This run uses the ASAP7 PDK with modified .lib files. The gates' delay, capacitance and power values were changed, so the results differ from those of the original ASAP7. The other PDK files (.lef, .gds, wire RC) are unchanged.

$ cat src/rtl/proc_pkg.sv
// Shared definitions for the instruction-sequencing controller and its ALU.
//   state_t      : FSM state encoding, also exposed on the State debug port
//   OP_*         : instruction opcodes (IR[15:12])
//   ALU_*        : ALU function-select encodings
//   is_alu_op    : true for opcodes executed in the single ALU_OP state
//   alu_sel_of   : opcode -> ALU function select
package proc_pkg;

   // INIT is encoded as zero so that the reset value of the state register
   // and of the State debug port is all-zeros.
   typedef enum logic [3:0] {
      ST_INIT   = 4'd0,
      ST_FETCH  = 4'd1,
      ST_DECODE = 4'd2,
      ST_NOOP   = 4'd3,
      ST_LOAD_A = 4'd4,
      ST_LOAD_B = 4'd5,
      ST_STORE  = 4'd6,
      ST_ALU_OP = 4'd7,
      ST_HALT   = 4'd8
   } state_t;

   localparam logic [3:0] OP_NOOP  = 4'h0;
   localparam logic [3:0] OP_STORE = 4'h1;
   localparam logic [3:0] OP_LOAD  = 4'h2;
   localparam logic [3:0] OP_ADD   = 4'h3;
   localparam logic [3:0] OP_SUB   = 4'h4;
   localparam logic [3:0] OP_HALT  = 4'h5;
   localparam logic [3:0] OP_XOR   = 4'h6;
   localparam logic [3:0] OP_OR    = 4'h7;
   localparam logic [3:0] OP_AND   = 4'h8;
   localparam logic [3:0] OP_INC   = 4'h9;

   localparam logic [2:0] ALU_ZERO   = 3'b000;
   localparam logic [2:0] ALU_ADD    = 3'b001;
   localparam logic [2:0] ALU_SUB    = 3'b010;
   localparam logic [2:0] ALU_PASS_A = 3'b011;
   localparam logic [2:0] ALU_XOR    = 3'b100;
   localparam logic [2:0] ALU_OR     = 3'b101;
   localparam logic [2:0] ALU_AND    = 3'b110;
   localparam logic [2:0] ALU_INC    = 3'b111;

   function automatic logic is_alu_op(input logic [3:0] op);
      return (op == OP_ADD) || (op == OP_SUB) || (op == OP_XOR) ||
             (op == OP_OR)  || (op == OP_AND) || (op == OP_INC);
   endfunction

   function automatic logic [2:0] alu_sel_of(input logic [3:0] op);
      logic [2:0] sel;
      sel = ALU_ZERO;
      case (op)
         OP_ADD:  sel = ALU_ADD;
         OP_SUB:  sel = ALU_SUB;
         OP_XOR:  sel = ALU_XOR;
         OP_OR:   sel = ALU_OR;
         OP_AND:  sel = ALU_AND;
         OP_INC:  sel = ALU_INC;
         default: sel = ALU_ZERO;
      endcase
      return sel;
   endfunction

endpackage

$ cat src/rtl/prog_counter.sv
// Program counter for the controller.
//   clk   : clock (rising edge)
//   rst_n : asynchronous active-low reset, clears pc
//   clear : synchronous clear to 0 (has priority over incr)
//   incr  : advance pc by one, wrapping from all-ones to 0
//   pc    : current program counter
module prog_counter #(
   parameter int PC_W = 7
) (
   input  logic            clk,
   input  logic            rst_n,
   input  logic            clear,
   input  logic            incr,
   output logic [PC_W-1:0] pc
);

   always_ff @(posedge clk or negedge rst_n) begin
      if (!rst_n) begin
         pc <= '0;
      end else if (clear) begin
         pc <= '0;
      end else if (incr) begin
         pc <= pc + PC_W'(1);   // natural modulo-2^PC_W wrap
      end
   end

endmodule

$ cat src/rtl/proc_controller.sv
// Multi-cycle instruction sequencer: fetches 16-bit instructions from an
// instruction ROM and drives data-memory, register-file and ALU controls.
//   Clk, ResetN            : clock / asynchronous active-low reset
//   I_Data                 : ROM word at I_Addr (one-cycle read latency)
//   I_Addr                 : current PC
//   D_Addr, D_Wr           : data-memory address and write strobe
//   RF_s                   : register-file write source (1 = memory, 0 = ALU)
//   RF_W_Addr, RF_W_En     : register-file write port
//   RF_Ra_Addr, RF_Rb_Addr : register-file read ports feeding ALU A / B
//   ALU_Sel                : ALU function select
//   State                  : FSM state (debug)
//   Halted                 : high exactly while in HALT
module proc_controller
   import proc_pkg::*;
#(
   parameter int         PC_W    = 7,
   parameter logic [3:0] HALT_OP = OP_HALT
) (
   input  logic            Clk,
   input  logic            ResetN,
   input  logic [15:0]     I_Data,
   output logic [PC_W-1:0] I_Addr,
   output logic [7:0]      D_Addr,
   output logic            D_Wr,
   output logic            RF_s,
   output logic [3:0]      RF_W_Addr,
   output logic            RF_W_En,
   output logic [3:0]      RF_Ra_Addr,
   output logic [3:0]      RF_Rb_Addr,
   output logic [2:0]      ALU_Sel,
   output logic [3:0]      State,
   output logic            Halted
);

   state_t      state;
   logic [15:0] ir;
   logic        pc_clear;
   logic        pc_incr;

   // Instruction fields
   logic [3:0] op;
   logic [3:0] alu_rq;
   logic [3:0] alu_ra;
   logic [3:0] alu_rb;
   logic [7:0] mem_addr;
   logic [3:0] mem_rq;

   assign op       = ir[15:12];
   assign alu_rq   = ir[11:8];
   assign alu_ra   = ir[7:4];
   assign alu_rb   = ir[3:0];
   assign mem_addr = ir[11:4];
   assign mem_rq   = ir[3:0];

   assign pc_clear = (state == ST_INIT);
   assign pc_incr  = (state == ST_FETCH);
   assign State    = state;

   prog_counter #(
      .PC_W (PC_W)
   ) u_pc (
      .clk   (Clk),
      .rst_n (ResetN),
      .clear (pc_clear),
      .incr  (pc_incr),
      .pc    (I_Addr)
   );

   // Outputs are registered alongside the state: each branch loads the
   // values belonging to the state being entered, so outputs change only
   // on the clock edge together with State (Moore timing, no glitches).
   always_ff @(posedge Clk or negedge ResetN) begin
      if (!ResetN) begin
         state      <= ST_INIT;
         ir         <= '0;
         D_Addr     <= '0;
         D_Wr       <= 1'b0;
         RF_s       <= 1'b0;
         RF_W_Addr  <= '0;
         RF_W_En    <= 1'b0;
         RF_Ra_Addr <= '0;
         RF_Rb_Addr <= '0;
         ALU_Sel    <= ALU_ZERO;
         Halted     <= 1'b0;
      end else begin
         D_Addr     <= '0;
         D_Wr       <= 1'b0;
         RF_s       <= 1'b0;
         RF_W_Addr  <= '0;
         RF_W_En    <= 1'b0;
         RF_Ra_Addr <= '0;
         RF_Rb_Addr <= '0;
         ALU_Sel    <= ALU_ZERO;
         Halted     <= 1'b0;

         case (state)
            ST_INIT: begin
               state <= ST_FETCH;
            end
            ST_FETCH: begin
               ir    <= I_Data;
               state <= ST_DECODE;
            end
            ST_DECODE: begin
               // HALT_OP is checked first so a retargeted halt opcode
               // overrides whatever that opcode would otherwise do.
               if (op == HALT_OP) begin
                  state  <= ST_HALT;
                  Halted <= 1'b1;
               end else if (op == OP_STORE) begin
                  state      <= ST_STORE;
                  D_Addr     <= mem_addr;
                  RF_Ra_Addr <= mem_rq;
                  ALU_Sel    <= ALU_PASS_A;
                  D_Wr       <= 1'b1;
               end else if (op == OP_LOAD) begin
                  state     <= ST_LOAD_A;
                  D_Addr    <= mem_addr;
                  RF_s      <= 1'b1;
                  RF_W_Addr <= mem_rq;
               end else if (is_alu_op(op)) begin
                  state      <= ST_ALU_OP;
                  RF_Ra_Addr <= alu_ra;
                  RF_Rb_Addr <= alu_rb;
                  RF_W_Addr  <= alu_rq;
                  RF_W_En    <= 1'b1;
                  ALU_Sel    <= alu_sel_of(op);
               end else begin
                  state <= ST_NOOP;
               end
            end
            ST_LOAD_A: begin
               // Memory read data is valid by now; commit it in LOAD_B.
               state     <= ST_LOAD_B;
               D_Addr    <= mem_addr;
               RF_s      <= 1'b1;
               RF_W_Addr <= mem_rq;
               RF_W_En   <= 1'b1;
            end
            ST_HALT: begin
               state  <= ST_HALT;
               Halted <= 1'b1;
            end
            default: begin
               // NOOP, LOAD_B, STORE, ALU_OP and any stray encoding.
               state <= ST_FETCH;
            end
         endcase
      end
   end

endmodule

$ cat config.mk
export PLATFORM = asap7
export DESIGN_NAME = proc_controller
export DESIGN_NICKNAME = d
export VERILOG_FILES = /design/src/rtl/proc_pkg.sv /design/src/rtl/prog_counter.sv /design/src/rtl/proc_controller.sv
export SDC_FILE = /design/constraint.sdc
export NUM_CORES = 1
export LEC_CHECK = 0
export BC_NLDM_LIB_FILES = /design/modified/asap7sc7p5t_AO_RVT_FF_nldm_211120.lib /design/modified/asap7sc7p5t_INVBUF_RVT_FF_nldm_220122.lib /design/modified/asap7sc7p5t_OA_RVT_FF_nldm_211120.lib /design/modified/asap7sc7p5t_SIMPLE_RVT_FF_nldm_211120.lib /design/modified/asap7sc7p5t_SEQ_RVT_FF_nldm_220123.lib
export BUFFER_PORTS_ARGS = -buffer_cell BUFx4_ASAP7_75t_R
export CAP_MARGIN = 25
export CORE_AREA = 1 1 10 10.2
export CORNER = BC
export CTS_CLUSTER_DIAMETER = 8
export DETAILED_ROUTE_END_ITERATION = 6
export DIE_AREA = 0 0 11 11.2
export MAX_ROUTING_LAYER = M5
export PLACE_DENSITY = 0.7
export SYNTH_ARGS = -nofsm -noshare
export SYNTH_HDL_FRONTEND = slang
export SYNTH_SLANG_ARGS = --single-unit
$ cat constraint.sdc
# times in ps, capacitances in fF
create_clock -name Clk -period 150 [get_ports Clk]
set_input_delay 30 -clock Clk [delete_from_list [all_inputs] [get_ports Clk]]
set_output_delay 30 -clock Clk [all_outputs]
set_load 2 [all_outputs]
$ cat asap7_excerpts/config.mk
# Some lines of asap7/config.mk
# The design's config.mk overrides what is set with ?=.
export DONT_USE_CELLS          = *x1p*_ASAP7* *xp*_ASAP7*
export DONT_USE_CELLS          += SDF* ICG*
export MIN_ROUTING_LAYER       ?= M2
export MIN_CLK_ROUTING_LAYER   ?= M4
export MAX_ROUTING_LAYER       ?= M7
$ cat asap7_excerpts/tech.lef
# Some lines of asap7/lef/asap7_tech_1x_201209.lef
LAYER M2
  TYPE ROUTING ;
  DIRECTION HORIZONTAL ;
  WIDTH 0.018 ;
  PITCH 0.045 0.036 ;
END M2
LAYER M3
  TYPE ROUTING ;
  DIRECTION VERTICAL ;
  PITCH 0.036 ;
  WIDTH 0.018 ;
END M3
LAYER M4
  TYPE ROUTING ;
  DIRECTION HORIZONTAL ;
  PITCH 0.048 ;
  WIDTH 0.024 ;
END M4
LAYER M5
  TYPE ROUTING ;
  DIRECTION VERTICAL ;
  PITCH 0.048 ;
  WIDTH 0.024 ;
END M5
LAYER M6
  TYPE ROUTING ;
  DIRECTION HORIZONTAL ;
  PITCH 0.064 ;
  WIDTH 0.032 ;
END M6
LAYER M7
  TYPE ROUTING ;
  DIRECTION VERTICAL ;
  PITCH 0.064 ;
  WIDTH 0.032 ;
  TYPE ROUTING ;
  DIRECTION VERTICAL ;
END M7
# Some lines of asap7/lef/asap7sc7p5t_28_R_1x_220121a.lef
SITE asap7sc7p5t
  CLASS CORE ;
  SIZE 0.054 BY 0.270 ;
END asap7sc7p5t
$ cat asap7_excerpts/setRC.tcl
# Some lines of asap7/setRC.tcl
# kohm/um and fF/um, for estimates until the routed wires are extracted.
set_layer_rc -layer M2 -resistance 4.62311E-02 -capacitance 1.84542E-01
set_layer_rc -layer M3 -resistance 3.63251E-02 -capacitance 1.53955E-01
set_layer_rc -layer M4 -resistance 2.03083E-02 -capacitance 1.89434E-01
set_layer_rc -layer M5 -resistance 1.93005E-02 -capacitance 1.71593E-01
set_layer_rc -layer M6 -resistance 1.18619E-02 -capacitance 1.76146E-01
set_layer_rc -layer M7 -resistance 1.25311E-02 -capacitance 1.47030E-01
set_wire_rc -signal -resistance 3.23151E-02 -capacitance 1.73323E-01
set_wire_rc -clock -resistance 5.13971E-02 -capacitance 1.44549E-01
$ cat asap7_excerpts/modified/cells.lib
/* modified .lib (not the original values) */
/* An excerpt, not the whole library; the values are the modified ones that the flow read. Cells:
   for some kinds of gate, the type with the most total area after synthesis of the first run. It
   also covers part of the worst setup path after layout of the first run. Some of that path's arcs
   have their delay table, with only the index points near the path's slews and loads. The other
   tables are samples, cut to their first index points. All files have the units and conditions of
   the first. Everything else is left out. */
/* /design/modified/asap7sc7p5t_AO_RVT_FF_nldm_211120.lib (modified) */
library (asap7sc7p5t_AO_RVT_FF_nldm_211120) {
  delay_model : table_lookup;
  capacitive_load_unit (1,ff);
  leakage_power_unit : "1pW";
  time_unit : "1ps";
  voltage_unit : "1V";
  nom_voltage : 0.77;
  lu_table_template (delay_template_7x7_x1) {
    variable_1 : input_net_transition;
    variable_2 : total_output_net_capacitance;
  }
  cell (AO21x1_ASAP7_75t_R) {
    area : 0.08748;
    leakage_power () {
      value : 123.023;
    }
    pin (Y) {
      direction : output;
      function : "(A1 * A2) + (B)";
      timing () {
        related_pin : "A1";
        timing_sense : positive_unate;
        timing_type : combinational;
        cell_rise (delay_template_7x7_x1) {
          index_1 ("5, 10, 20");
          index_2 ("0.72, 1.44");
          values ( \
            "8.98301, 10.6402", \
            "9.62264, 11.2825", \
            "10.6817, 12.3719" \
          );
        }
      }
    }
    pin (A1) {
      direction : input;
      capacitance : 0.527007;
      rise_capacitance : 0.527007;
      fall_capacitance : 0.519857;
    }
    pin (A2) {
      direction : input;
      capacitance : 0.539047;
      rise_capacitance : 0.539047;
      fall_capacitance : 0.538901;
    }
    pin (B) {
      direction : input;
      capacitance : 0.539294;
      rise_capacitance : 0.532795;
      fall_capacitance : 0.539294;
    }
  }
}
/* /design/modified/asap7sc7p5t_INVBUF_RVT_FF_nldm_220122.lib (modified) */
library (asap7sc7p5t_INVBUF_RVT_FF_nldm_211120) {
  lu_table_template (delay_template_7x7_x1) {
    variable_1 : input_net_transition;
    variable_2 : total_output_net_capacitance;
  }
  power_lut_template (power_template_7x7_x1) {
    variable_1 : input_transition_time;
    variable_2 : total_output_net_capacitance;
  }
  cell (BUFx12f_ASAP7_75t_R) {
    area : 0.26244;
    leakage_power () {
      value : 761.916;
    }
    pin (Y) {
      direction : output;
      function : "A";
    }
    pin (A) {
      direction : input;
      capacitance : 2.36759;
      rise_capacitance : 2.36759;
      fall_capacitance : 2.36319;
    }
  }
  cell (BUFx3_ASAP7_75t_R) {
    area : 0.08748;
    pin (Y) {
      direction : output;
      function : "A";
      timing () {
        related_pin : "A";
        timing_sense : positive_unate;
        timing_type : combinational;
        cell_fall (delay_template_7x7_x1) {
          index_1 ("10, 20, 40");
          index_2 ("1.44, 2.88");
          values ( \
            "14.6166, 16.3248", \
            "17.8859, 19.5902", \
            "22.7443, 24.5851" \
          );
        }
      }
    }
    pin (A) {
      direction : input;
      capacitance : 0.631097;
      rise_capacitance : 0.630963;
      fall_capacitance : 0.631097;
    }
  }
  cell (BUFx6f_ASAP7_75t_R) {
    area : 0.1458;
    pin (Y) {
      direction : output;
      function : "A";
      timing () {
        related_pin : "A";
        timing_sense : positive_unate;
        timing_type : combinational;
        cell_rise (delay_template_7x7_x1) {
          index_1 ("5, 10, 20");
          index_2 ("2.88, 5.76, 11.52");
          values ( \
            "11.8504, 13.651, 16.7647", \
            "13.5205, 15.312, 18.3987", \
            "16.2078, 18.0201, 21.1202" \
          );
        }
      }
    }
    pin (A) {
      direction : input;
      capacitance : 1.21318;
      rise_capacitance : 1.21318;
      fall_capacitance : 1.20995;
    }
  }
  cell (INVx1_ASAP7_75t_R) {
    area : 0.04374;
    leakage_power () {
      value : 47.2935;
    }
    pin (Y) {
      direction : output;
      function : "!A";
      internal_power () {
        related_pin : "A";
        rise_power (power_template_7x7_x1) {
          index_1 ("5, 10");
          index_2 ("0.72, 1.44, 2.88");
          values ( \
            "0.12333, 0.127019, 0.130045", \
            "0.118746, 0.120966, 0.123212" \
          );
        }
      }
    }
    pin (A) {
      direction : input;
      capacitance : 0.847808;
      rise_capacitance : 0.847761;
      fall_capacitance : 0.847808;
    }
  }
  cell (INVx2_ASAP7_75t_R) {
    area : 0.05832;
    pin (Y) {
      direction : output;
      function : "!A";
      timing () {
        related_pin : "A";
        timing_sense : negative_unate;
        timing_type : combinational;
        cell_rise (delay_template_7x7_x1) {
          index_1 ("5, 10");
          index_2 ("1.44, 2.88");
          values ( \
            "5.03789, 7.04017", \
            "6.46577, 8.78515" \
          );
        }
      }
    }
    pin (A) {
      direction : input;
      capacitance : 1.63736;
      rise_capacitance : 1.63617;
      fall_capacitance : 1.63736;
    }
  }
}
/* /design/modified/asap7sc7p5t_OA_RVT_FF_nldm_211120.lib (modified) */
library (asap7sc7p5t_OA_RVT_FF_nldm_211120) {
  lu_table_template (delay_template_7x7_x1) {
    variable_1 : input_net_transition;
    variable_2 : total_output_net_capacitance;
  }
  cell (OAI22x1_ASAP7_75t_R) {
    area : 0.1458;
    leakage_power () {
      value : 111.673;
    }
    pin (Y) {
      direction : output;
      function : "(!A1 * !A2) + (!B1 * !B2)";
      timing () {
        related_pin : "A1";
        timing_sense : negative_unate;
        timing_type : combinational;
        cell_rise (delay_template_7x7_x1) {
          index_1 ("5, 10");
          index_2 ("0.72, 1.44, 2.88");
          values ( \
            "5.26443, 6.67111, 9.38364", \
            "6.04187, 7.44442, 10.1902" \
          );
        }
      }
    }
    pin (A1) {
      direction : input;
      capacitance : 1.28147;
      rise_capacitance : 1.26398;
      fall_capacitance : 1.28147;
    }
    pin (A2) {
      direction : input;
      capacitance : 1.42865;
      rise_capacitance : 1.42865;
      fall_capacitance : 1.42763;
    }
    pin (B1) {
      direction : input;
      capacitance : 1.1817;
      rise_capacitance : 1.18022;
      fall_capacitance : 1.1817;
    }
    pin (B2) {
      direction : input;
      capacitance : 1.33671;
      rise_capacitance : 1.33671;
      fall_capacitance : 1.31911;
    }
  }
}
/* /design/modified/asap7sc7p5t_SIMPLE_RVT_FF_nldm_211120.lib (modified) */
library (asap7sc7p5t_SIMPLE_RVT_FF_nldm_250407) {
  lu_table_template (delay_template_7x7) {
    variable_1 : input_net_transition;
    variable_2 : total_output_net_capacitance;
  }
  power_lut_template (power_template_7x7) {
    variable_1 : input_transition_time;
    variable_2 : total_output_net_capacitance;
  }
  cell (AND3x1_ASAP7_75t_R) {
    area : 0.08748;
    cell_leakage_power : 77.3788;
    leakage_power () {
      value : 77.3788;
    }
    pin (Y) {
      direction : output;
      function : "(A * B * C)";
      timing () {
        related_pin : "A";
        timing_sense : positive_unate;
        timing_type : combinational;
        cell_rise (delay_template_7x7) {
          index_1 ("5, 10");
          index_2 ("0.72, 1.44");
          values ( \
            "18.9206, 21.9957", \
            "20.429, 23.487" \
          );
        }
      }
    }
    pin (A) {
      direction : input;
      capacitance : 0.574923;
      rise_capacitance : 0.574131;
      fall_capacitance : 0.574923;
    }
    pin (B) {
      direction : input;
      capacitance : 0.538953;
      rise_capacitance : 0.538953;
      fall_capacitance : 0.529123;
    }
    pin (C) {
      direction : input;
      capacitance : 0.567967;
      rise_capacitance : 0.567967;
      fall_capacitance : 0.557461;
    }
  }
  cell (NAND2x1_ASAP7_75t_R) {
    area : 0.08748;
    cell_leakage_power : 67.181;
    leakage_power () {
      value : 67.181;
    }
    pin (Y) {
      direction : output;
      function : "(!A) + (!B)";
      timing () {
        related_pin : "A";
        timing_sense : negative_unate;
        timing_type : combinational;
        cell_rise (delay_template_7x7) {
          index_1 ("5, 10, 20");
          index_2 ("0.72, 1.44, 2.88");
          values ( \
            "8.68553, 10.9281, 15.2872", \
            "10.5213, 12.7772, 17.166", \
            "13.7696, 16.4538, 21.0157" \
          );
        }
      }
    }
    pin (A) {
      direction : input;
      capacitance : 1.17609;
      rise_capacitance : 1.17609;
      fall_capacitance : 1.13939;
    }
    pin (B) {
      direction : input;
      capacitance : 1.1778;
      rise_capacitance : 1.17604;
      fall_capacitance : 1.1778;
    }
  }
  cell (NOR2x1_ASAP7_75t_R) {
    area : 0.08748;
    cell_leakage_power : 44.4967;
    leakage_power () {
      value : 44.4967;
    }
    pin (Y) {
      direction : output;
      function : "(!A * !B)";
      timing () {
        related_pin : "A";
        timing_sense : negative_unate;
        timing_type : combinational;
        cell_rise (delay_template_7x7) {
          index_1 ("5, 10");
          index_2 ("0.72, 1.44");
          values ( \
            "6.6585, 8.51233", \
            "7.85451, 9.76751" \
          );
        }
      }
      internal_power () {
        related_pin : "B";
        rise_power (power_template_7x7) {
          index_1 ("5, 10");
          index_2 ("0.72, 1.44");
          values ( \
            "0.512844, 0.524696", \
            "0.499667, 0.509495" \
          );
        }
      }
    }
    pin (A) {
      direction : input;
      capacitance : 0.980496;
      rise_capacitance : 0.947475;
      fall_capacitance : 0.980496;
    }
    pin (B) {
      direction : input;
      capacitance : 0.993771;
      rise_capacitance : 0.993771;
      fall_capacitance : 0.992007;
    }
  }
  cell (OR3x1_ASAP7_75t_R) {
    area : 0.08748;
    cell_leakage_power : 115.035;
    leakage_power () {
      value : 115.035;
    }
    pin (Y) {
      direction : output;
      function : "(A) + (B) + (C)";
      timing () {
        related_pin : "A";
        timing_sense : positive_unate;
        timing_type : combinational;
        cell_rise (delay_template_7x7) {
          index_1 ("5, 10");
          index_2 ("0.72, 1.44, 2.88");
          values ( \
            "9.08683, 10.9802, 14.5289", \
            "10.3669, 12.2626, 15.8182" \
          );
        }
      }
    }
    pin (A) {
      direction : input;
      capacitance : 0.764823;
      rise_capacitance : 0.764823;
      fall_capacitance : 0.763386;
    }
    pin (B) {
      direction : input;
      capacitance : 0.717429;
      rise_capacitance : 0.703708;
      fall_capacitance : 0.717429;
    }
    pin (C) {
      direction : input;
      capacitance : 0.756134;
      rise_capacitance : 0.740801;
      fall_capacitance : 0.756134;
    }
  }
  cell (TIEHIx1_ASAP7_75t_R) {
    area : 0.04374;
    cell_leakage_power : 1.50483;
    leakage_power () {
      value : 1.50483;
    }
    pin (H) {
      direction : output;
      function : "1";
    }
  }
  cell (XNOR2x2_ASAP7_75t_R) {
    area : 0.16038;
    cell_leakage_power : 237.722;
    leakage_power () {
      value : 237.722;
    }
    pin (Y) {
      direction : output;
      function : "(A * B) + (!A * !B)";
      timing () {
        related_pin : "A";
        timing_sense : non_unate;
        timing_type : combinational;
        cell_rise (delay_template_7x7) {
          index_1 ("5, 10, 20");
          index_2 ("1.44, 2.88, 5.76");
          values ( \
            "19.0765, 21.1625, 24.9076", \
            "20.1394, 22.2304, 25.9718", \
            "21.9999, 24.0882, 27.8392" \
          );
        }
      }
    }
    pin (A) {
      direction : input;
      capacitance : 1.00648;
      rise_capacitance : 1.00052;
      fall_capacitance : 1.00648;
    }
    pin (B) {
      direction : input;
      capacitance : 0.943336;
      rise_capacitance : 0.943336;
      fall_capacitance : 0.853942;
    }
  }
}
/* /design/modified/asap7sc7p5t_SEQ_RVT_FF_nldm_220123.lib (modified) */
library (asap7sc7p5t_SEQ_RVT_FF_nldm_220123) {
  lu_table_template (delay_template_7x7) {
    variable_1 : input_net_transition;
    variable_2 : total_output_net_capacitance;
  }
  power_lut_template (passive_power_template_7x1) {
    variable_1 : input_transition_time;
  }
  cell (DFFASRHQNx1_ASAP7_75t_R) {
    area : 0.37908;
    leakage_power () {
      value : 381.342;
    }
    pin (QN) {
      direction : output;
      function : "IQN";
      timing () {
        related_pin : "CLK";
        timing_sense : non_unate;
        timing_type : rising_edge;
        cell_fall (delay_template_7x7) {
          index_1 ("20, 40");
          index_2 ("1.44, 2.88");
          values ( \
            "46.1171, 52.6321", \
            "50.3883, 56.8938" \
          );
        }
      }
    }
    pin (CLK) {
      direction : input;
      capacitance : 0.4629;
      rise_capacitance : 0.4629;
      fall_capacitance : 0.462721;
      internal_power () {
        when : "(!D * !RESETN * !SETN * !QN)";
        rise_power (passive_power_template_7x1) {
          index_1 ("5, 10, 20");
          values ( \
            "0.297705, 0.293397, 0.289225" \
          );
        }
      }
    }
    pin (D) {
      direction : input;
      capacitance : 0.573555;
      rise_capacitance : 0.573555;
      fall_capacitance : 0.57087;
    }
    pin (RESETN) {
      direction : input;
      capacitance : 0.738676;
      rise_capacitance : 0.738676;
      fall_capacitance : 0.736279;
    }
    pin (SETN) {
      direction : input;
      capacitance : 1.0713;
      rise_capacitance : 1.06914;
      fall_capacitance : 1.0713;
    }
    ff (IQN,IQNN) {
      clear : "!SETN";
      clocked_on : "CLK";
      next_state : "!D";
      preset : "!RESETN";
    }
  }
}
(results with the modified .lib)
# Use of the excerpt's cells after synthesis of the first run
# synth_cells_by_type
cell_type	n	total_area_um2
DFFASRHQNx1	53	20.091
NOR2x1	24	2.100
INVx1	41	1.793
AO21x1	17	1.487
OAI22x1	8	1.166
AND3x1	11	0.962
BUFx12f	2	0.525
NAND2x1	6	0.525
OR3x1	6	0.525
BUFx6f	3	0.437
BUFx3	4	0.350
XNOR2x2	2	0.321
INVx2	2	0.117
TIEHIx1	1	0.044
other types (17)	44	4.870
total	224	35.313

# Slew, load and delay along the final worst setup path of the first run
# Loads are pin plus wire capacitance. Wire resistance can move a delay away from a plain table lookup.
# layout_launch
kind	register to output
launch_clock_arrival_ps	43.2
# layout_path_arcs
cell_type	pins	edges	input_wire_delay_ps	input_slew_ps	output_load_fF	arc_delay_ps	t_out_ps
DFFASRHQNx1	CLK to QN	rise to fall	0.0	34.3	1.94	51.2	94.5
BUFx3	A to Y	fall to fall	0.4	23.2	2.40	19.8	114.7
INVx2	A to Y	fall to rise	0.2	8.4	1.91	6.7	121.6
BUFx6f	A to Y	rise to rise	0.1	8.3	3.38	13.1	134.7
BUFx6f	A to Y	rise to rise	0.7	7.6	2.12	12.2	147.6
# layout_path_end
t_arrival_ps	147.8
required_ps	120.0
setup_slack_ps	-27.8

(results with the modified .lib)
==> run metrics, run 1 <==
status finished, violations left; failing checks negative setup slack; CP most frequent cell BUFx6f; final hold vios 0; Final period util 119%; Tmin final 178 ps; post-synthesis cell count between 200 and 250; gpl congestion 0.574; Ports 56; Top delay family on crit path buffers and inverters; skew final roughly 4.2 ps; worst vdd ir between 10 and 15 mV; Worst Hold Slack ~2.6 ps; Slowest Stage Delay on Critical Path approximately 51 ps; vias in the first global route about 2400; DP HPWL ~490 um; I/O Buffers 55; Tightest Pin Transition roughly 110 ps; cells on worst reg2reg path 6; sequential area share after synthesis a little under three fifths; Clk Latency, worst-skew pair ~43 ps; gr usage total ~9.1%; pin count of the biggest net entering global routing between 50 and 60; Avg WL per Cell ~1.5 um; Crit Path Class register to output port; data arrival time of the worst path about 150 ps; DR WL M4 roughly 50 um; M2 wire length about 230 um; final WL 688 um; Antenna Cells 0; crit path buf inv count 4; Final Setup Violations 64; Slew Limit Headroom between 60% and 70%; Initial Util 44.2%; area of the multi-input gates 12.1 sq um; Placement Rows 33; Crit. End Element output port; Yosys top cell by area DFFASRHQNx1; FILL cells ~400; Num Clock Sinks 53; ratio of cells with drive above 1 in the final layout between 40% and 50%; Die W roughly 11 um; pre-CTS WS -4.20 ps; Clock Tree Buf Depth 2; nets ~420; CP startpoint kind register; CTS root buffer BUFx2; reg-to-reg endpoint RF_Ra_Addr[3]; CTS tree done; Synth Flop Type DFFASRHQNx1; DR WL M3 around 370 um; synthesized area 35.3 sq um; clock slew at reported path FFs 34 ps; synth top area cells DFFASRHQNx1 57%, NOR2x1 5.9%, INVx1 5.1%; CP max-delay cell DFFASRHQNx1; Mean Syn Cell Area roughly 0.16 sq um; via count roughly 2600; P&R area growth vs syn 49.2%; r2r setup slk -21 ps; clock buffer count from CTS 5; drt drc 0; Async SR Flop Fraction between 90% and 100%; Seq. cell area ~20 sq um; share of the synthesized area in the top cell type 56.9%; FF+latch count, synth 53; Post-synth top cells 53 x DFFASRHQNx1, 41 x INVx1, 24 x NOR2x1; max cap viols 0; leakage dissipation ~43 nW; count leader, synth DFFASRHQNx1; max-slew violation count 0; die area about 120 sq um; Core ar. 79.9 sq um; Detail Route Antenna Nets 0; count of cell types in the netlist 31; Iter 0 DRT Violations 69; HP Class input pin to async pin; Die Y-Extent 11.2 um; global-route wire length before repair around 1.1 mm; GR Overflow Total 0; DR pass1 iterations 2; fmax approximately 5600 MHz; H-Tree Depth 2; Max FO, Critical Path 3; Critical Path RT roughly 120 ps; Vias/cell 5.58; final worst slack -27.8 ps; Cell Chain, Critical Path BUFx3, INVx2, BUFx6f, BUFx6f; PwrDens roughly 46000 nW/um^2; synth warn 1; FF-to-FF Start State[2]; RSZ-0062 raised after global routing true
[metrics by stage]
step | std cells | instance area, sq um | util (%) | total power [mW] | setup TNS [ps]
floorplan | 276 | 37.8 | - | 1.64 | -454
global placement | 417 | 47.0 | 58.9 | 1.99 | -23.4
detailed placement | 417 | 47.0 | 58.9 | 2.00 | -38.3
CTS | 461 | 51.7 | 64.7 | 2.40 | -724
global route | 467 | 52.7 | 66.0 | 2.53 | -1040
finish | 467 | 52.7 | 66.0 | 2.44 | -772
[state kept, by name, summed over array words and instances, names as in the netlist, 3 cells and up]
name and flops:
ir 16, D_Addr 8, u_pc.pc 7, RF_Ra_Addr 4, RF_Rb_Addr 4, RF_W_Addr 4
ALU_Sel 3, State 3
[layer usage]
layer,up-vias,global-route usage (%),part of all wire [%]
M7,-,-,0
M6,0,-,0
M5,0,3.02,5.7
M4,39,1.40,7.3
M3,154,15.2,53
M2,1396,14.3,34
M1,1015,-,-
[cell families after synthesis]
kind of cell	after synthesis	synth area share, %
flops	53	56.9
simple gates	60	15.9
buf+inv	56	9.95
xor+xnor	2	0.908
other cells	1	0.124
compound gates	52	16.3
[placed cells by master, fill, tap and decap left out]
cell type,n
AO21x2,8
OR3x2,1
OR3x1,6
AO32x1,2
NAND2x1,4
OR5x1,1
NOR2x1,20
OAI22x1,8
NAND2x2,3
OA211x2,1
BUFx4,17
AOI21x1,3
XNOR2x2,2
BUFx3,45
AND4x1,2
OA21x2,8
OR4x1,3
INVx3,3
AND2x4,1
OA33x2,1
BUFx4f,31
NOR2x2,6
AND2x2,2
AO211x2,1
BUFx12f,1
BUFx6f,21
OAI21x1,5
INVx2,6
DFFASRHQNx1,53
TIEHIx1,53
AO21x1,16
AND3x1,11
INVx1,36
BUFx2,20
[repair_timing]
action | 4_1_cts | 5_1_grt
gates resized for setup | 44 | 23
setup buffers | 21 | 8
setup endpoints to repair | 64 | 89
endpoints found under the hold margin | 26 | 0
hold buffers | 14 | 0
pin swaps | 16 | 5
gates cloned | 1 | 0
[power by group]
part	internal (mW)	switching (mW)
sequential	0.579	0.171
combinational	0.793	0.690
clock	0.0500	0.159
[worst reg2reg max path, delay by kind of cell (launching register included)]
| family | cells | stage delay [ps] |
|---|---|---|
| simple gates | 2 | 59 |
| flops | 1 | 51 |
| buf+inv | 3 | 40 |
| compound gates | 1 | 9 |
[how the worst max path moves through the flow]
stage                     depth (start not counted)  slack [ps]      from         end
after CTS                                         4         -29  State[2]    State[2]
after global placement                            5          -3    Halted        D_Wr
after detailed placement                          5          -4    Halted        D_Wr
after global routing                              4         -33  State[2]    State[2]
final                                             4         -28  State[2]    State[2]
after floorplan                                   5         -17    Halted  u_pc.pc[1]
[layout make-up]
| cell class | count | area share [%] |
|---|---|---|
| Timing Repair Buffer | 129 | 25.9 |
| Multi-Input combinational cell | 115 | 23.0 |
| Tie cell | 53 | 4.40 |
| Sequential cell | 53 | 38.1 |
| Tap cell | 66 | 3.65 |
| Clock inverter | 2 | 0.249 |
| Clock buffer | 6 | 0.830 |
| Inverter | 43 | 3.82 |
No activity file was read; power rests on OpenSTA's default activity.
==> inputs of run 2 (changes only) <==
Settings changed: CORE_AREA 1 1 10 10.2 to 1.2 1.2 10.2 10.4, DIE_AREA 0 0 11 11.2 to 0 0 11.4 11.6.
(results with the modified .lib)
==> run 2 against run 1 <==
  * The run still ends with negative setup slack unresolved
  * Sequential cell count is the same
  * First-iteration DRC count grew 17%
  * Worst hold slack gained 4.3 ps
  * Worst setup slack gained 0.19 ps
  * Combinational power grew 14%
  * Largest cell class unchanged
==> run metrics, run 2 (synthesized netlist as in run 1, its figures left out) <==
pin count of the biggest net entering global routing between 50 and 60; Die W about 11 um; via count approximately 2700; Antenna Cells 0; final hold vios 0; gr usage total roughly 8.7%; Detail Route Antenna Nets 0; Crit Path Class register to output port; Ports 56; P&R area growth vs syn 56.3%; Placement Rows 33; Sum Neg Setup Slack -1062 ps; Tightest Pin Transition approximately 93 ps; Tmin final 178 ps; DR WL M4 ~67 um; final WL between 700 and 800 um; max-slew violation count 0; Cell Chain, Critical Path BUFx3, INVx2, BUFx6f, BUFx6f; I/O Buffers 55; DP HPWL ~500 um; Layout Cells excl Fill 478; final worst slack -27.6 ps; RSZ-0062 raised after global routing true; Final Power approximately 2.7 mW; CP most frequent cell BUFx6f; DR WL M3 between 300 and 400 um; Core ar. 79.4 sq um; vias in the first global route 2568; nets 429; Num Clock Sinks 53; Iter 0 DRT Violations 81; Slew Limit Headroom 71.0%; Max FO, Critical Path 2; Top delay family on crit path buffers and inverters; CTS tree done; Die Y-Extent 11.6 um; HP Class input pin to register; H-Tree Depth 2; Clock Tree Buf Depth 2; most flop-heavy register ir; Final Setup Violations 64; M2 wire length about 230 um; busiest grt layer M3; Avg WL per Cell about 1.5 um; global-route wire length before repair roughly 1.2 mm; failing checks negative setup slack; max cap viols 0; skew final around 5.4 ps; Crit. End Element output port; Cells after DPL just over 400; Vias/cell between 5 and 6; clock buffer count from CTS 5; ratio of cells with drive above 1 in the final layout roughly half; M4 global-route usage roughly 1.9%; PwrDens a little under 50000 nW/um^2; GR Util M3 15.1%; gpl congestion approximately 0.6; leakage dissipation around 47 nW; DR pass1 iterations 4; Critical Path RT ~120 ps; status finished, violations left; drt drc 0; CP startpoint kind register; largest registers ir (16), D_Addr (8), u_pc.pc (7); clock slew at reported path FFs ~36 ps; CP max-delay cell DFFASRHQNx1; data arrival time of the worst path roughly 150 ps; Slowest Stage Delay on Critical Path 51 ps; max reg flops 16; worst vdd ir roughly 14 mV; fmax 5630 MHz; die area between 100 and 150 sq um; Clk Latency, worst-skew pair between 40 and 50 ps; Initial Util about 44%; M2 usage between 10% and 20%; CTS root buffer BUFx2; Final period util 118%; crit path buf inv count 4; most frequent cells in the layout 53 x DFFASRHQNx1, 53 x TIEHIx1, 51 x BUFx3, 35 x INVx1, 33 x BUFx4f; GR Overflow Total 0
run 2: changes by cell type in the layout (fill, tap and decap cells not counted), moves of 2 or more:
cell | previous run | this run
BUFx12f | 1 | 3
NOR2x1 | 20 | 12
INVx3 | 3 | 1
NOR2x2 | 6 | 14
BUFx3 | 45 | 51
BUFx4f | 31 | 33
run 2: area by class of cell:
| type | instances | area [sq um] |
|---|---|---|
| multi-input combinational | 116 | 12.9 |
| timing repair buffer | 139 | 14.9 |
| clock buffer | 7 | 0.919 |
| sequential | 53 | 20.1 |
| fill | 380 | 24.2 |
| tap | 66 | 1.92 |
| tie | 53 | 2.32 |
| clock inverter | 1 | 0.0875 |
| inverter | 43 | 2.01 |
run 2: what timing repair did:
action | in CTS | in global routing
gates resized for setup | 43 | 46
gates cloned | 1 | 3
pin swaps | 19 | 14
setup endpoints to repair | 60 | 90
setup buffers | 28 | 12
hold endpoints to repair | 43 | 0
hold buffers | 14 | 0
run 2: power breakdown:
| group | switching [mW] | total [mW] | internal [mW] | leakage [nW] |
|---|---|---|---|---|
| clock network | 0.165 | 0.295 | 0.130 | 1.22 |
| registers | 0.185 | 0.764 | 0.579 | 11.3 |
| logic | 0.759 | 1.69 | 0.928 | 34.3 |
run 2: path summary, 6_finish.rpt:
check,from,to,slack (ps),cells after the start
worst max register to register,State[2],RF_Ra_Addr[1],-27,6
worst max-delay path,State[2],State[2],-28,4
min in group asynchronous,ResetN,D_Addr[6],8,2
worst min-delay path,I_Data[12],ir[12],7,3
worst min register to register,ir[5],RF_Ra_Addr[1],43,1
max in group asynchronous,ResetN,ir[4],115,2
run 2: tightest hold or removal path, stage by stage:
cell and delay, ps:
BUFx4 16, AND3x1 12, AO21x1 9
run 2: stage by stage:
stage                     cell area, sq um  setup slack, ps  hold slack [ps]  utilization [%]
after floorplan                       37.8            -17.0             12.6                -
after global placement                46.6            -7.29             37.0             58.7
after detailed placement              46.6            -11.5             37.4             58.7
after CTS                             52.4            -26.8             5.79             66.0
after global routing                  55.2            -33.2             3.65             69.5
final                                 55.2            -27.6             6.89             69.5
run 2: routing by layer:
metal,vias to the layer above,part of all wire (%)
M4,43,9.1
M2,1410,32
M5,0,5.0
M6,0,0
M3,162,54
M7,-,0
M1,1038,-
==> inputs of run 3 (changes only) <==
Settings changed: GPL_ROUTABILITY_DRIVEN set to 1, RECOVER_POWER set to 25.
(results with the modified .lib)
==> run 3 against run 2 <==
  * The run still ends with negative setup slack unresolved
  * Sequential power barely moved
  * Worst setup slack unchanged
  * Combinational power is essentially flat
  * Clock skew stayed put
  * Count of clock-buffer cells in the layout stayed put
  * Largest power group unchanged
  * Global-route usage stayed put
  * Via count unchanged
  * Utilization about the same
  * Register-to-register slack hardly changed
  * Wire length is the same
  * Clock power barely moved
==> run metrics, run 3 (synthesized netlist as in run 1, its figures left out) <==
status finished, violations left; failing checks negative setup slack; global-route wire length before repair around 1.2 mm; finished layout cell area 55.2 sq um; largest registers ir (16), D_Addr (8), u_pc.pc (7); DR pass1 iterations 4; Max FO, Critical Path 2; Critical Path RT 120 ps; clock buffer count from CTS 5; via count approximately 2700; I/O Buffers 55; GR Overflow Total 0; Avg WL per Cell about 1.5 um; Crit Path Class register to output port; switching pwr ~1.1 mW; drt drc 0; leakage dissipation 46.7 nW; Vias/cell approximately 5.6; nets approximately 430; DP HPWL approximately 500 um; Tmin final 178 ps; max cap viols 0; max reg flops 16; Layout Cells excl Fill approximately 480; Iter 0 DRT Violations between 80 and 90; data arrival time of the worst path around 150 ps; worst vdd ir roughly 14 mV; pin count of the biggest net entering global routing 54; Core ar. 79.4 sq um; final worst slack -27.6 ps; fmax roughly 5600 MHz; most frequent cells in the layout 53 x DFFASRHQNx1, 53 x TIEHIx1, 51 x BUFx3, 35 x INVx1, 33 x BUFx4f; clock network fraction of total power around a tenth; Initial Util 44.5%; Detail Route Antenna Nets 0; DP Area between 40 and 50 sq um; final hold vios 0; RSZ-0062 raised after global routing true; Final period util 118%; Gate power share 61.4%; Tightest Pin Transition between 150 and 200 ps; HP Class input pin to register; Slowest Stage Delay on Critical Path between 50 and 60 ps; crit path buf inv count 4; internal power approximately 1.6 mW; most flop-heavy register ir; gr usage total under 10%; Crit. End Element output port; CP most frequent cell BUFx6f; ratio of cells with drive above 1 in the final layout 48.5%; P&R area growth vs syn 56.2%; Slew Limit Headroom around 48%; Seq pwr share ~28%; Ports 56; Cell Chain, Critical Path BUFx3, INVx2, BUFx6f, BUFx6f; Die Y-Extent approximately 12 um; Clock Tree Buf Depth 2; die area 132 sq um; CP max-delay cell DFFASRHQNx1; CTS root buffer BUFx2; Cells after DPL roughly 410; gpl congestion between 0.6 and 0.7; switch share about two fifths; vias in the first global route about 2600; Placement Rows 33; Num Clock Sinks 53; Antenna Cells 0; Final Power 2.75 mW; final WL between 700 and 800 um; Clk Latency, worst-skew pair approximately 45 ps; Sum Neg Setup Slack -1062 ps; max-slew violation count 0; Top delay family on crit path buffers and inverters; PwrDens 49800 nW/um^2; CTS tree done; Die W ~11 um; skew final between 5 and 6 ps; clock slew at reported path FFs 36 ps; H-Tree Depth 2; CP startpoint kind register; Final Setup Violations between 60 and 70
## run 3: changes by cell type in the layout (fill, tap and decap cells not counted)
cell,before,now
BUFx4,17,16
BUFx2,19,20
## run 3: worst paths after layout
path	startpoint	endpoint	slack, ps	cells after the start
worst max-delay path	State[2]	State[2]	-28	4
worst min-delay path	I_Data[12]	ir[12]	7	3
worst max register to register	State[2]	RF_Ra_Addr[1]	-27	6
worst min register to register	ir[5]	RF_Ra_Addr[1]	43	1
max in group asynchronous	ResetN	ir[4]	91	2
min in group asynchronous	ResetN	D_Addr[6]	25	2
## run 3: through the flow
stage / hold slack (ps) / util, % / worst slack [ps]
after CTS: 5.79 / 66.0 / -26.8
after global placement: 37.0 / 58.7 / -7.29
final: 6.89 / 69.5 / -27.6
after detailed placement: 37.4 / 58.7 / -11.5
after global routing: 3.65 / 69.5 / -33.2
after floorplan: 12.6 / - / -17.0
## run 3: power by group through the flow
stage	Sequential, mW	Combinational, mW	Clock [mW]
floorplan	0.746	0.897	0
global placement	0.761	1.18	0
detailed placement	0.762	1.20	0
CTS	0.749	1.42	0.298
global route	0.775	1.75	0.315
finish	0.764	1.69	0.295
## run 3: layout make-up
| cell class | count | area, sq um |
|---|---|---|
| timing repair buffer | 139 | 14.9 |
| clock buffer | 7 | 0.919 |
| fill | 379 | 24.2 |
| inverter | 43 | 2.01 |
| clock inverter | 1 | 0.0875 |
| tap | 66 | 1.92 |
| tie | 53 | 2.32 |
| sequential | 53 | 20.1 |
| multi-input combinational | 116 | 12.9 |
## run 3: repair_timing
item	4_1_cts	5_1_grt
setup buffers	28	12
gates resized for setup	43	46
setup endpoints to repair	60	90
pin swaps	19	14
hold buffers	14	0
endpoints found under the hold margin	43	0
gates cloned	1	3
## run 3: layer usage
metal	global-route usage [%]	routed length, um
M4	1.94	67
M7	-	0
M5	2.59	37
M2	12.9	234
M6	-	0
M3	15.1	398
## run 3: worst register-to-register path, stage by stage, from the launching register on
cell         delay [ps]
DFFASRHQNx1          50
BUFx3                18
INVx2                 8
BUFx3                15
OR4x1                29
OR3x2                33
OAI22x1              11
